--- config.mk ---
export PLATFORM = asap7
export DESIGN_NAME = lane_packer
export DESIGN_NICKNAME = d
export VERILOG_FILES = /design/src/rtl/lane_packer.sv
export SDC_FILE = /design/constraint.sdc
export NUM_CORES = 1
export LEC_CHECK = 0
export BUFFER_PORTS_ARGS = -buffer_cell BUFx2_ASAP7_75t_R
export CORE_ASPECT_RATIO = 1.1
export CORE_MARGIN = 1
export CORE_UTILIZATION = 61
export CORNER = WC
export CTS_CLUSTER_DIAMETER = 10
export DETAILED_ROUTE_END_ITERATION = 12
export PLACE_DENSITY = 0.81
export SYNTH_ARGS = -nofsm -noshare
export SYNTH_HDL_FRONTEND = slang
export SYNTH_SLANG_ARGS = --single-unit
--- constraint.sdc ---
# times in ps, capacitances in fF
create_clock -name clk -period 790 [get_ports clk]
set_input_delay 39.5 -clock clk [delete_from_list [all_inputs] [get_ports clk]]
set_output_delay 39.5 -clock clk [all_outputs]
set_load 1 [all_outputs]
--- src/rtl/lane_packer.sv ---
// rtl/lane_packer.sv - packs a scalar stream into NUM_LANES-lane wide words
//
// Ports:
//   clk, rst          single clock, synchronous active-high reset
//   s_tdata/s_tvalid/s_tlast/s_tready   scalar input stream, one lane per beat
//   m_tdata/m_tvalid/m_tlast/m_tready   packed output stream
//   m_tlanes          number of filled lanes in m_tdata (1..NUM_LANES)

module lane_packer #(
    parameter int unsigned LANE_WIDTH     = 16,
    parameter int unsigned NUM_LANES      = 16,
    parameter int unsigned OUT_DATA_WIDTH = 256
) (
    input  logic                          clk,
    input  logic                          rst,
    input  logic [LANE_WIDTH-1:0]         s_tdata,
    input  logic                          s_tvalid,
    input  logic                          s_tlast,
    output logic                          s_tready,
    output logic [OUT_DATA_WIDTH-1:0]     m_tdata,
    output logic                          m_tvalid,
    output logic                          m_tlast,
    output logic [$clog2(NUM_LANES):0]    m_tlanes,
    input  logic                          m_tready
);

    localparam int CNT_W = $clog2(NUM_LANES);
    localparam int TL_W  = CNT_W + 1;

    logic [OUT_DATA_WIDTH-1:0] pack_q;
    logic [CNT_W-1:0]          lane_cnt_q;
    logic [OUT_DATA_WIDTH-1:0] out_data_q;
    logic                      out_valid_q;
    logic                      out_last_q;
    logic [TL_W-1:0]           out_lanes_q;

    logic                      accept;
    logic                      completing;
    logic [OUT_DATA_WIDTH-1:0] merged;

    // The output register can take a new word when it is empty or being drained.
    assign s_tready   = !out_valid_q || m_tready;
    assign accept     = s_tvalid && s_tready;
    // NUM_LANES is a power of two, so the top lane index is all ones.
    assign completing = accept && ((&lane_cnt_q) || s_tlast);

    // Lanes at and above lane_cnt_q in pack_q are always zero because pack_q is
    // cleared on every completing beat, so the merge only has to insert one lane
    // and unused lanes of a short word come out zero without extra masking.
    always_comb begin
        merged = pack_q;
        for (int k = 0; k < NUM_LANES; k++) begin
            if (lane_cnt_q == k[CNT_W-1:0]) begin
                merged[k*LANE_WIDTH +: LANE_WIDTH] = s_tdata;
            end
        end
    end

    always_ff @(posedge clk) begin
        if (rst) begin
            pack_q      <= '0;
            lane_cnt_q  <= '0;
            out_data_q  <= '0;
            out_valid_q <= 1'b0;
            out_last_q  <= 1'b0;
            out_lanes_q <= '0;
        end else begin
            if (completing) begin
                out_data_q  <= merged;
                out_valid_q <= 1'b1;
                out_last_q  <= s_tlast;
                out_lanes_q <= TL_W'(lane_cnt_q) + TL_W'(1);
                pack_q      <= '0;
                lane_cnt_q  <= '0;
            end else begin
                if (accept) begin
                    pack_q     <= merged;
                    lane_cnt_q <= lane_cnt_q + CNT_W'(1);
                end
                // A drain with no replacement word empties the output register.
                if (out_valid_q && m_tready) begin
                    out_valid_q <= 1'b0;
                end
            end
        end
    end

    assign m_tdata  = out_data_q;
    assign m_tvalid = out_valid_q;
    assign m_tlast  = out_last_q;
    assign m_tlanes = out_lanes_q;

endmodule
--- asap7_excerpts/config.mk ---
# Excerpt of asap7/config.mk
# A value set with ?= is a default, which the design's own settings replace.
export DONT_USE_CELLS          = *x1p*_ASAP7* *xp*_ASAP7*
export DONT_USE_CELLS          += SDF* ICG*
export IO_PLACER_H             ?= M4
export IO_PLACER_V             ?= M5
export MIN_ROUTING_LAYER       ?= M2
export MIN_CLK_ROUTING_LAYER   ?= M4
export MAX_ROUTING_LAYER       ?= M7
--- asap7_excerpts/tech.lef ---
# Excerpt of asap7/lef/asap7_tech_1x_201209.lef
LAYER M1
  TYPE ROUTING ;
  DIRECTION VERTICAL ;
  PITCH 0.036 ;
  WIDTH 0.018 ;
END M1
LAYER M2
  TYPE ROUTING ;
  DIRECTION HORIZONTAL ;
  WIDTH 0.018 ;
  PITCH 0.045 0.036 ;
END M2
LAYER M3
  TYPE ROUTING ;
  DIRECTION VERTICAL ;
  PITCH 0.036 ;
  WIDTH 0.018 ;
END M3
LAYER M4
  TYPE ROUTING ;
  DIRECTION HORIZONTAL ;
  PITCH 0.048 ;
  WIDTH 0.024 ;
END M4
LAYER M5
  TYPE ROUTING ;
  DIRECTION VERTICAL ;
  PITCH 0.048 ;
  WIDTH 0.024 ;
END M5
LAYER M6
  TYPE ROUTING ;
  DIRECTION HORIZONTAL ;
  PITCH 0.064 ;
  WIDTH 0.032 ;
END M6
LAYER M7
  TYPE ROUTING ;
  DIRECTION VERTICAL ;
  PITCH 0.064 ;
  WIDTH 0.032 ;
  TYPE ROUTING ;
  DIRECTION VERTICAL ;
END M7
# Excerpt of asap7/lef/asap7sc7p5t_28_R_1x_220121a.lef
SITE asap7sc7p5t
  CLASS CORE ;
  SIZE 0.054 BY 0.270 ;
END asap7sc7p5t
--- asap7_excerpts/setRC.tcl ---
# Excerpt of asap7/setRC.tcl
# Resistance in kohm and capacitance in fF, per um of wire. Final timing uses extracted values instead.
set_layer_rc -layer M2 -resistance 4.62311E-02 -capacitance 1.84542E-01
set_layer_rc -layer M3 -resistance 3.63251E-02 -capacitance 1.53955E-01
set_layer_rc -layer M4 -resistance 2.03083E-02 -capacitance 1.89434E-01
set_layer_rc -layer M5 -resistance 1.93005E-02 -capacitance 1.71593E-01
set_layer_rc -layer M6 -resistance 1.18619E-02 -capacitance 1.76146E-01
set_layer_rc -layer M7 -resistance 1.25311E-02 -capacitance 1.47030E-01
set_wire_rc -signal -resistance 3.23151E-02 -capacitance 1.73323E-01
set_wire_rc -clock -resistance 5.13971E-02 -capacitance 1.44549E-01
--- asap7_excerpts/cells.lib ---
/* Excerpt of the cell library that the flow read, with its values unchanged. It holds, for a
   selection of cell families, the type with the most total area after synthesis of the first run.
   It also covers part of the worst setup path after synthesis of the first run. Some of that path's
   arcs have their delay table, in full. Where several tables fit an arc's edges, the slowest sets
   its delay; tables that set no delay on this path are left out. All files have the units and
   conditions of the first. Other cells, attributes and tables are omitted. */
/* asap7/lib/NLDM/asap7sc7p5t_AO_RVT_SS_nldm_211120.lib.gz */
library (asap7sc7p5t_AO_RVT_SS_nldm_211120) {
  delay_model : table_lookup;
  capacitive_load_unit (1,ff);
  leakage_power_unit : "1pW";
  time_unit : "1ps";
  voltage_unit : "1V";
  nom_temperature : 100;
  nom_voltage : 0.63;
  operating_conditions (PVT_0P63V_100C) {
    process : 1;
    temperature : 100;
    voltage : 0.63;
  }
  lu_table_template (delay_template_7x7_x1) {
    variable_1 : input_net_transition;
    variable_2 : total_output_net_capacitance;
  }
  cell (AO32x1_ASAP7_75t_R) {
    area : 0.11664;
    pin (Y) {
      direction : output;
      function : "(A1 * A2 * A3) + (B1 * B2)";
      timing () {
        related_pin : "B1";
        timing_sense : positive_unate;
        timing_type : combinational;
        when : "(A1 * A2 * !A3 * B2)";
        cell_rise (delay_template_7x7_x1) {
          index_1 ("5, 10, 20, 40, 80, 160, 320");
          index_2 ("0.72, 1.44, 2.88, 5.76, 11.52, 23.04, 46.08");
          values ( \
            "32.9091, 39.0274, 49.4927, 68.5822, 105.593, 179.235, 326.334", \
            "34.4663, 40.7022, 51.1411, 70.1372, 107.161, 180.812, 327.904", \
            "37.7144, 43.8297, 54.2877, 73.396, 110.421, 184.07, 331.173", \
            "44.1145, 50.2219, 60.68, 79.8145, 116.867, 190.53, 337.643", \
            "54.5357, 60.8926, 71.5797, 90.8176, 127.884, 201.566, 348.688", \
            "69.0546, 75.7739, 86.7843, 106.297, 143.821, 217.404, 364.516", \
            "88.828, 96.3394, 107.97, 128.001, 165.307, 239.802, 386.571" \
          );
        }
      }
    }
    pin (A1) {
      direction : input;
      capacitance : 0.466978;
    }
    pin (A2) {
      direction : input;
      capacitance : 0.382854;
    }
    pin (A3) {
      direction : input;
      capacitance : 0.431154;
    }
    pin (B1) {
      direction : input;
      capacitance : 0.415392;
    }
    pin (B2) {
      direction : input;
      capacitance : 0.373094;
    }
  }
}
/* asap7/lib/NLDM/asap7sc7p5t_INVBUF_RVT_SS_nldm_220122.lib.gz */
library (asap7sc7p5t_INVBUF_RVT_SS_nldm_211120) {
  cell (BUFx2_ASAP7_75t_R) {
    area : 0.0729;
    leakage_power () {
      value : 1885.9;
    }
    pin (Y) {
      direction : output;
      function : "A";
    }
    pin (A) {
      direction : input;
      capacitance : 0.5065;
    }
  }
}
/* asap7/lib/NLDM/asap7sc7p5t_OA_RVT_SS_nldm_211120.lib.gz */
library (asap7sc7p5t_OA_RVT_SS_nldm_211120) {
  lu_table_template (delay_template_7x7_x1) {
    variable_1 : input_net_transition;
    variable_2 : total_output_net_capacitance;
  }
  cell (OA21x2_ASAP7_75t_R) {
    area : 0.10206;
    leakage_power () {
      value : 2495.68;
    }
    pin (Y) {
      direction : output;
      function : "(A1 * B) + (A2 * B)";
      timing () {
        related_pin : "A1";
        timing_sense : positive_unate;
        timing_type : combinational;
        cell_rise (delay_template_7x7_x1) {
          index_1 ("5, 10, 20, 40, 80, 160, 320");
          index_2 ("1.44, 2.88, 5.76, 11.52, 23.04, 46.08, 92.16");
          values ( \
            "30.1973, 35.9995, 46.1266, 65.0827, 102.224, 176.124, 323.655", \
            "31.7284, 37.5386, 47.669, 66.6202, 103.766, 177.669, 325.215", \
            "35.1807, 40.9632, 51.1013, 70.0567, 107.191, 181.087, 328.617", \
            "41.7221, 47.4843, 57.5448, 76.5011, 113.65, 187.568, 335.124", \
            "52.1148, 57.9889, 68.2096, 87.2238, 124.394, 198.317, 345.894", \
            "66.5878, 72.7347, 82.9906, 102.009, 139.286, 213.206, 360.793", \
            "86.1749, 92.9303, 103.567, 122.737, 159.909, 234.004, 381.746" \
          );
        }
      }
    }
    pin (A1) {
      direction : input;
      capacitance : 0.513005;
    }
    pin (A2) {
      direction : input;
      capacitance : 0.542924;
    }
    pin (B) {
      direction : input;
      capacitance : 0.531608;
    }
  }
}
/* asap7/lib/NLDM/asap7sc7p5t_SEQ_RVT_SS_nldm_220123.lib */
library (asap7sc7p5t_SEQ_RVT_SS_nldm_220123) {
  cell (DFFHQNx1_ASAP7_75t_R) {
    area : 0.2916;
    leakage_power () {
      value : 3148.24;
    }
    pin (QN) {
      direction : output;
      function : "IQN";
    }
    pin (CLK) {
      direction : input;
      capacitance : 0.446638;
    }
    pin (D) {
      direction : input;
      capacitance : 0.524726;
    }
    ff (IQN,IQNN) {
      clocked_on : "CLK";
      next_state : "!D";
    }
  }
}
# The excerpt's cells in the synthesized netlist of the first run
# lib_cell count area_um2
set synth_cell_usage {}
lappend synth_cell_usage {DFFHQNx1 523 152.507}
lappend synth_cell_usage {OA21x2 484 49.397}
lappend synth_cell_usage {BUFx2 517 37.689}
lappend synth_cell_usage {AO32x1 240 27.994}
lappend synth_cell_usage {{types not in the excerpt (21)} 1158 84.477}
lappend synth_cell_usage {{all cells} 2922 352.063}

# Worst setup path after synthesis of the first run, arc by arc
# OpenSTA, ideal clock, no wires.
dict set report synth_launch {
  path_kind {register to register}
  launch_clk_at_ps 0.0
}
# lib_cell pins edge_in_out in_slew_ps load_cap_fF cell_delay_ps out_arrival_ps
set synth_arcs {}
lappend synth_arcs {DFFHQNx1 CLK->QN rise->rise 0.0 2.58 84.6 84.6}
lappend synth_arcs {OA21x2 A1->Y rise->rise 54.7 0.51 41.8 126.4}
lappend synth_arcs {BUFx2 A->Y rise->rise 13.9 4.99 40.1 166.5}
lappend synth_arcs {AND4x1 C->Y rise->rise 41.0 3.04 68.5 235.0}
lappend synth_arcs {BUFx2 A->Y rise->rise 55.4 5.06 53.3 288.4}
lappend synth_arcs {BUFx2 A->Y rise->rise 42.2 4.15 46.9 335.2}
lappend synth_arcs {AO32x1 B1->Y rise->rise 35.7 0.51 40.9 376.1}
lappend synth_arcs {BUFx2 A->Y rise->rise 19.0 0.52 26.2 402.3}
dict set report synth_capture {
  arrival_ps 402.3
  t_required_ps 762.4
  slack_ps 360.1
}

==> impl_metrics.yaml, run 1 <==
timing:
  post-route-min-period_ps: 636
  setup_total_negative_slack_ps: 0
  final-setup-viol-count: 0
  final-max-slew-violation-count: 21
  worst-slew-pin-transition_ps: 326
  grt_setup_unrepaired: "false"
  fin_crit_sh_pct: 80.5
  hold_viol_final: 0
  timing.fmax_mhz: 1570
  fin_skew_ps: 15.7
  slew_headroom_pct: -1.81
floorplan:
  initial_core_util_pct: 61.4
  core-area_um2: 574
  dieArea_um2: 677
  std_cell_rows: 93
  boundaryPins: 285
  fp.dieH_um: 27.2
  die_w_um: 24.9
detailed_routing:
  avgRoutedWirePerCell_um: 2.81
  drt-total-wl_um: 8290
  route.antenna.remaining_nets: 0
  routed_length_on_m2_um: 2790
  via_count: 25778
  via_per_inst: 8.75
  m3_length_um: 4000
  m4_routed_wl_um: 1280
  drc: 0
  detail_route.first_pass.iterations: 4
  initialDrtViolationCount: 798
global_routing:
  globalRouteOverflowTotal: 0
  global_route.usage.total_pct: 14.1
  grt_pass1_vias: 22715
  grt_pass1_wl_um: 12400
  grt_start_max_net_pins: 130
logic_synthesis:
  yosys.cell_types.count: 25
  synth.cell_area_um2: 352
  synth_sequential_area_ratio_pct: 43.3
  synth_top_area_share_pct: 43.3
  number_of_register_bits_inferred_by_synthesis: 523
  ys_warn_count: 1
  mappedNetlistNets: 2943
  yosys-top-cells-area: "DFFHQNx1 (43%), OA21x2 (14%), BUFx2 (11%), AO32x1 (8.0%), INVx1 (6.3%)"
  postSynthAreaPerCell_um2: 0.120
  postSynthCellCount: 2922
  synth_top_area_cell: "DFFHQNx1"
worst_setup_path:
  critical_path_required_ps: 920
  timing.critical_path.from_type: "register"
  worstSetupEndpointType: "register"
  path_max_fanout: 64
  worst_ep_arrival_time_ps: 766
  critPathKind: "register to register"
clock_network:
  cts_num_sinks: 523
  clockBufferDepth: 3
  cts_inserted_buffers: 28
  clock-root-buffer: "BUFx8"
  clk_pin_slew_worst_paths_ps: 26
  clock_latency_ps: 146
  cts_setup_buffers: 0
  clock_tree.htree_level_count: 1
  clock_tree_from_tritoncts: "done"
  ctsResizeCount: 0
  ctsHoldBuffers: 11
final_layout:
  nFillCells: 2803
  drive_gt1_share_pct: 32.9
  final-instance-count-excl-fill: 2946
  antenna_diode_count: 0
  syn_to_final_growth_pct: 1.03
  multiInputGateArea_um2: 137
  final_util_pct: 62.0
  register_area_um2: 153
  nets: 2759
power:
  ir_worst_vdd_v: 0.00172
  power.leakage_nw: 4750
  power_per_cell_area_nw_per_um2: 3580
status:
  violated_checks: "slew limit"
  outcome: "complete, but fails checks"
placed_design:
  placement.io_buffers: 284
  dpl_hpwl_um: 4850
  gp_congestion: 0.569
  place.detailed.instances: 2883
hold_path:
  hold_path_class: "input port to register"
job:
  max_cap_violations: 0
## flip-flops by register name, indices dropped and copies added, names as in the netlist
signal / cells
lane_cnt_q: 4
m_tlast: 1
pack_q: 256
m_tvalid: 1
m_tdata: 256
m_tlanes: 5
## cell type report
cell class | instances | area share (%)
timing repair buffer | 334 | 7.07
clock buffer | 43 | 3.38
tap | 186 | 1.52
sequential | 523 | 42.9
clock inverter | 9 | 0.369
multi-input combinational | 1341 | 38.4
inverter | 510 | 6.32
## metal layers
layer,global-route usage [%],share of wire (%),up-vias
M6,0.0369,0.012,0
M4,4.12,15,259
M3,28.6,48,2251
M7,0.00827,0,-
M5,2.40,2.7,2
M2,33.7,34,13848
M1,-,-,9418
## cells in the final DEF, fill, tap and decap left out, types with 3 or more instances in the layout
| cell type | Yosys | layout |
|---|---|---|
| DFFHQNx1 | 523 | 519 |
| INVx1 | 509 | 505 |
| OA21x2 | 484 | 484 |
| BUFx2 | 517 | 317 |
| AO21x1 | 246 | 245 |
| AO32x1 | 240 | 240 |
| AND4x1 | 133 | 133 |
| AND5x1 | 64 | 64 |
| AND3x1 | 49 | 49 |
| NOR2x1 | 35 | 35 |
| BUFx16f | 0 | 26 |
| OR3x1 | 22 | 22 |
| AOI21x1 | 19 | 19 |
| OA211x2 | 18 | 18 |
| BUFx10 | 0 | 10 |
| OR4x1 | 9 | 9 |
| AND2x2 | 8 | 8 |
| NAND2x1 | 8 | 8 |
| INVx3 | 0 | 7 |
| BUFx5 | 0 | 7 |
| BUFx6f | 2 | 6 |
| INVx6 | 0 | 4 |
| DFFHQNx3 | 0 | 4 |
| BUFx3 | 27 | 4 |
| BUFx8 | 0 | 3 |
## cell usage after synthesis
master    number
AND4x1       133
BUFx6f         2
AOI21x1       19
BUFx3         27
BUFx4f         2
OA211x2       18
OR4x1          9
XNOR2x2        1
OR3x1         22
OR2x2          1
AND3x1        49
AO32x1       240
AND2x2         8
BUFx2        517
DFFHQNx1     523
AOI22x1        1
OAI21x1        2
OA21x2       484
INVx2          1
AND5x1        64
AOI211x1       1
NAND2x1        8
INVx1        509
AO21x1       246
NOR2x1        35
## cell families (layout without fill, tap and decap cells)
| logic type | count (synthesis) | count (layout) | synth area share, % |
|---|---|---|---|
| buffers and inverters | 1058 | 896 | 17.9 |
| AO/OA/AOI/OAI | 1011 | 1011 | 29.5 |
| AND/OR/NAND/NOR | 329 | 329 | 9.29 |
| flip-flops | 523 | 523 | 43.3 |
| XOR/XNOR | 1 | 1 | 0.0456 |
## power by group
group	switching, mW	total [mW]	internal (mW)
logic	0.0793	0.145	0.0624
registers	0.00626	0.651	0.644
clock network	0.218	0.477	0.259
total	0.304	1.27	0.965
## through the flow
stage / power, mW / setup slack [ps] / cell area, µm² / hold slack, ps
after detailed placement: 0.815 / 199 / 342 / 84.2
after CTS: 1.27 / 179 / 356 / 4.96
after global routing: 1.30 / 145 / 356 / 5.89
after floorplan: 0.783 / 360 / 352 / 66.7
final: 1.27 / 154 / 356 / 8.44
after global placement: 0.814 / 202 / 342 / 84.1
## worst max-delay path: stages (launching register included)
cell,delay (ps)
DFFHQNx3,151
OR4x1,82
AO21x2,97
BUFx6f,76
BUFx6f,71
OA21x2,69
## path summary, 6_finish.rpt
kind | startpoint | endpoint | slack, ps | cells past startpoint
min | s_tlast | m_tlanes[2] | 8 | 5
min reg2reg | pack_q[245] | pack_q[245] | 85 | 1
max reg2reg | lane_cnt_q[3] | m_tdata[45] | 154 | 5
max | lane_cnt_q[3] | m_tdata[45] | 154 | 5
Note: power is estimated with default switching activity, not from simulation.
==> run 2: changes to the inputs <==
--- a/config.mk
+++ b/config.mk
@@ -8,11 +8,11 @@
 export BUFFER_PORTS_ARGS = -buffer_cell BUFx2_ASAP7_75t_R
 export CORE_ASPECT_RATIO = 1.1
 export CORE_MARGIN = 1
-export CORE_UTILIZATION = 61
+export CORE_UTILIZATION = 54
 export CORNER = WC
 export CTS_CLUSTER_DIAMETER = 10
 export DETAILED_ROUTE_END_ITERATION = 12
-export PLACE_DENSITY = 0.81
+export PLACE_DENSITY = 0.76
 export SYNTH_ARGS = -nofsm -noshare
 export SYNTH_HDL_FRONTEND = slang
 export SYNTH_SLANG_ARGS = --single-unit
==> constraint.sdc (replaced) <==
# times in ps, capacitances in fF
create_clock -name clk -period 570 [get_ports clk]
set_input_delay 28.5 -clock clk [delete_from_list [all_inputs] [get_ports clk]]
set_output_delay 28.5 -clock clk [all_outputs]
set_load 1 [all_outputs]
==> run 2 against run 1 <==
Net effect: the run now ends clean; combinational power grew 39%; sequential cell count is the same; clock skew grew 0.46 ps; cell count grew 0.92%; largest cell class unchanged.
==> impl_metrics.yaml, run 2 (synthesis results as in run 1) <==
placed_design:
  place.detailed.instances: 2906
  gp_congestion: 0.552
  placement.io_buffers: 284
  dpl_hpwl_um: 5040
power:
  switching_share_pct: 23.8
  total_switching_power_mw: 0.416
  ir_worst_vdd_v: 0.00270
  power_report.internal_total_mw: 1.33
  fin_total_pwr_mw: 1.75
  combPwrFrac_pct: 11.5
  power_per_cell_area_nw_per_um2: 4900
  power.clock.fraction_pct: 37.0
  p_seq_share_pct: 51.6
  power.leakage_nw: 4780
floorplan:
  fp.dieH_um: 28.8
  core-area_um2: 643
  std_cell_rows: 98
  dieArea_um2: 758
  initial_core_util_pct: 54.8
  die_w_um: 26.3
  boundaryPins: 285
clock_network:
  clock-root-buffer: "BUFx8"
  clock_tree_from_tritoncts: "done"
  ctsResizeCount: 0
  clk_pin_slew_worst_paths_ps: 25
  cts_inserted_buffers: 28
  clock_latency_ps: 145
  clockBufferDepth: 3
  cts_num_sinks: 523
  clock_tree.htree_level_count: 1
hold_path:
  hold_path_class: "input port to register"
worst_setup_path:
  reg2reg_slack_ps: 36
  timing.rr.start: "lane_cnt_q[3]"
  rr_endpoint: "pack_q[61]"
  cp_startpoint: "lane_cnt_q[3]"
  worst_ep_arrival_time_ps: 663
  depth_of_the_worst_register_to_register_path: 5
  worstSetupEndpointType: "register"
  timing.critical_path.from_type: "register"
  critPathKind: "register to register"
  path_max_fanout: 29
  critical_path_required_ps: 700
  timing.critical_path.to: "pack_q[61]"
timing:
  final-max-slew-violation-count: 0
  hold_viol_final: 0
  timing.hold.ws_ps: 14.6
  fin_skew_ps: 16.1
  post-route-min-period_ps: 534
  slew_headroom_pct: 4.51
  worst-slew-pin-transition_ps: 306
  timing.fmax_mhz: 1870
  final-setup-viol-count: 0
  fin_crit_sh_pct: 93.7
  setup_total_negative_slack_ps: 0
  grt_setup_unrepaired: "false"
status:
  outcome: "finished clean"
final_layout:
  nets: 2777
  mostFrequentLayoutCell: "DFFHQNx1"
  syn_to_final_growth_pct: 1.38
  nFillCells: 3265
  final-instance-count-excl-fill: 2973
  most_used_cells_in_the_layout_excluding_fill_and_tap_cells: "DFFHQNx1 (519), INVx1 (505), OA21x2 (484)"
  drive_gt1_share_pct: 33.3
  antenna_diode_count: 0
detailed_routing:
  via_per_inst: 8.64
  routed_length_on_m2_um: 3000
  initialDrtViolationCount: 779
  avgRoutedWirePerCell_um: 2.84
  via_count: 25684
  maxUsedRoutingLayer: "M5"
  m3_length_um: 4060
  m4_routed_wl_um: 1110
  drc: 0
  drt-total-wl_um: 8430
  detail_route.first_pass.iterations: 4
  route.antenna.remaining_nets: 0
job:
  max_cap_violations: 0
global_routing:
  grt_pass1_vias: 22554
  grt_start_max_net_pins: 112
  grt_pass1_wl_um: 12600
  globalRouteOverflowTotal: 0
  global_route.usage.total_pct: 12.7
## run 2: changes by cell type in the layout (fill, tap and decap cells not counted), moves of 2 or more
cell    change
BUFx2       +4
BUFx10      -5
BUFx3      +13
BUFx6f      +3
BUFx4f      +2
## run 2: layout make-up
class	instances	area (µm²)	area share, %
clock buffers	44	11.9	3.33
clock inverters	7	0.627	0.176
inverters	510	22.5	6.30
multi-input cells	1341	137	38.3
flip-flops and latches	523	153	42.8
well taps	196	5.72	1.60
repair buffers	352	26.9	7.54
## run 2: power by group through the flow
stage | sequential (mW) | clock, mW | combinational [mW]
2_1_floorplan | 0.930 | 0 | 0.153
3_3_place_gp | 0.931 | 0 | 0.197
3_5_place_dp | 0.932 | 0 | 0.198
4_1_cts | 0.903 | 0.647 | 0.200
5_1_grt | 0.903 | 0.672 | 0.210
6_report | 0.902 | 0.647 | 0.201
## run 2: stage by stage
step / area [µm²] / worst slack (ps) / util, %
finish: 357 / 36.1 / 55.5
detailed placement: 343 / 57.6 / 53.4
global placement: 343 / 62.7 / 53.4
floorplan: 352 / 140 / -
global route: 357 / 28.5 / 55.5
CTS: 357 / 46.1 / 55.5
## run 2: how the worst min path moves through the flow
stage | start | end | slack (ps) | depth (start not counted)
2_1_floorplan | s_tlast | m_tlast | 56 | 2
3_3_place_gp | m_tready | m_tvalid | 81 | 3
3_5_place_dp | m_tready | m_tvalid | 83 | 3
4_1_cts | s_tlast | m_tlanes[2] | 1 | 5
5_1_grt | s_tlast | m_tlanes[2] | 4 | 5
6_report | s_tlast | m_tlanes[2] | 15 | 5
## run 2: routing by layer
layer	vias up	global-route usage [%]
M7	-	0
M4	267	3.33
M2	13895	30.4
M6	0	0
M5	0	2.62
M3	2069	25.8
M1	9453	-
## run 2: worst max-delay path, cell delays in order, from the launching register on
cell	delay [ps]
DFFHQNx3	95
BUFx3	80
INVx3	76
OR4x1	138
AO21x1	62
AO32x1	50
## run 2: what timing repair did
| action | 4_1_cts | 5_1_grt |
|---|---|---|
| endpoints found under the setup margin | 0 | 0 |
| setup buffers | 0 | 0 |
| hold buffers | 16 | 0 |
| endpoints found under the hold margin | 20 | 0 |
==> run 3: changes to the inputs <==
--- a/config.mk
+++ b/config.mk
@@ -8,11 +8,11 @@
 export BUFFER_PORTS_ARGS = -buffer_cell BUFx2_ASAP7_75t_R
 export CORE_ASPECT_RATIO = 1.1
 export CORE_MARGIN = 1
-export CORE_UTILIZATION = 54
+export CORE_UTILIZATION = 60
 export CORNER = WC
 export CTS_CLUSTER_DIAMETER = 10
 export DETAILED_ROUTE_END_ITERATION = 12
-export PLACE_DENSITY = 0.76
+export PLACE_DENSITY = 0.8
 export SYNTH_ARGS = -nofsm -noshare
 export SYNTH_HDL_FRONTEND = slang
 export SYNTH_SLANG_ARGS = --single-unit
==> constraint.sdc (replaced) <==
# times in ps, capacitances in fF
create_clock -name clk -period 600 [get_ports clk]
set_input_delay 30 -clock clk [delete_from_list [all_inputs] [get_ports clk]]
set_output_delay 30 -clock clk [all_outputs]
set_load 1 [all_outputs]
==> run 3 against run 2 <==
Net effect: the run now ends with slew limit unresolved; global-route usage grew 1.0 points; clock power shrank 6.5%; non-clock buffer count shrank 1; sequential share of layout area is essentially flat; register-to-register slack gained 22 ps; sequential cell count is the same; power shrank 5.5%; die area shrank 9.3%; largest cell class unchanged.
==> impl_metrics.yaml, run 3 (synthesis results as in run 1) <==
final_layout:
  nFillCells: 2895
  syn_to_final_growth_pct: 1.32
  most_used_cells_in_the_layout_excluding_fill_and_tap_cells: "DFFHQNx1 (519), INVx1 (505), OA21x2 (484)"
  mostFrequentLayoutCell: "DFFHQNx1"
  nets: 2776
  drive_gt1_share_pct: 33.3
  antenna_diode_count: 0
  final-instance-count-excl-fill: 2961
floorplan:
  boundaryPins: 285
  die_w_um: 25.1
  initial_core_util_pct: 60.8
  core-area_um2: 579
  dieArea_um2: 688
  fp.dieH_um: 27.4
  std_cell_rows: 93
status:
  outcome: "complete, but fails checks"
  violated_checks: "slew limit"
clock_network:
  clock_tree_from_tritoncts: "done"
  clock_latency_ps: 145
  clockBufferDepth: 3
  clock_tree.htree_level_count: 1
  cts_setup_buffers: 0
  clk_pin_slew_worst_paths_ps: 27
  clock-root-buffer: "BUFx8"
  cts_inserted_buffers: 28
  cts_num_sinks: 523
worst_setup_path:
  path_max_fanout: 28
  worst_ep_arrival_time_ps: 658
  critical_path_required_ps: 716
  worstSetupEndpointType: "register"
  reg2reg_slack_ps: 58
  critPathKind: "register to register"
  timing.critical_path.from_type: "register"
global_routing:
  grt_pass1_vias: 22499
  globalRouteOverflowTotal: 0
  grt_pass1_wl_um: 12400
  grt_start_max_net_pins: 137
  global_route.usage.total_pct: 13.7
placed_design:
  dpl_hpwl_um: 4930
  place_worst_setup_slack_ps: 87.3
  placement.io_buffers: 284
  gp_congestion: 0.565
  place.detailed.instances: 2896
timing:
  grt_setup_unrepaired: "false"
  slew_headroom_pct: -20.3
  final_critical_path_setup_slack_ps: 58.1
  setup_total_negative_slack_ps: 0
  worst-slew-pin-transition_ps: 385
  final-setup-viol-count: 0
  fin_skew_ps: 16.9
  hold_viol_final: 0
  fin_crit_sh_pct: 90.3
  post-route-min-period_ps: 542
  timing.fmax_mhz: 1850
  final-max-slew-violation-count: 93
detailed_routing:
  via_per_inst: 8.70
  via_count: 25763
  avgRoutedWirePerCell_um: 2.79
  detail_route.first_pass.iterations: 4
  route.antenna.remaining_nets: 0
  drc: 0
  initialDrtViolationCount: 899
  drt-total-wl_um: 8250
job:
  max_cap_violations: 0
power:
  ir_worst_vdd_v: 0.00203
  power_per_cell_area_nw_per_um2: 4640
  power.leakage_nw: 4790
hold_path:
  hold_path_class: "input port to register"
## run 3: report_power, final
| part | total, mW | internal [mW] | switching [mW] |
|---|---|---|---|
| sequential | 0.857 | 0.848 | 0.00779 |
| clock | 0.605 | 0.325 | 0.280 |
| combinational | 0.191 | 0.0827 | 0.106 |
| total | 1.65 | 1.26 | 0.394 |
## run 3: final timing paths
kind,depth (start not counted),start,to
setup / recovery,8,lane_cnt_q[3],m_tlanes[4]
hold / removal,5,s_tvalid,pack_q[0]
setup reg to reg,8,lane_cnt_q[3],m_tlanes[4]
hold reg to reg,1,pack_q[248],pack_q[248]
## run 3: metrics by stage
stage	area, µm²	total power [mW]	utilization (%)	hold slack, ps
3_3_place_gp	343	1.07	59.3	81.8
5_1_grt	357	1.69	61.6	2.42
4_1_cts	357	1.65	61.6	2.24
3_5_place_dp	343	1.07	59.3	83.5
6_report	357	1.65	61.6	9.14
2_1_floorplan	352	1.03	-	57.2
## run 3: what timing repair did
action                                 4_1_cts  5_1_grt
hold buffers                                15        0
gates resized for setup                      0        0
endpoints found under the hold margin        8        0
## run 3: layer usage
metal / vias up / track usage (%) / wire [µm]
M5: 4 / 2.07 / 183
M3: 2256 / 27.8 / 3980
M7: - / 0.306 / 19
M1: 9450 / - / -
M2: 13821 / 33.1 / 2820
M4: 228 / 3.70 / 1250
M6: 4 / 0.00897 / 0
## run 3: final cells by class
cell class	instances	area, µm²	area share, %
repair buffers	351	27.0	7.57
well taps	186	5.42	1.52
flip-flops and latches	523	153	42.8
clock inverters	9	0.933	0.262
inverters	510	22.5	6.31
multi-input cells	1341	137	38.3
clock buffers	41	11.5	3.23
## run 3: worst max-delay path, stage by stage, from the launching register on
cell	delay [ps]
DFFHQNx3	117
BUFx5	69
NOR2x1	64
BUFx2	107
AND2x2	59
AOI22x1	18
BUFx2	35
NOR2x1	13
BUFx2	27
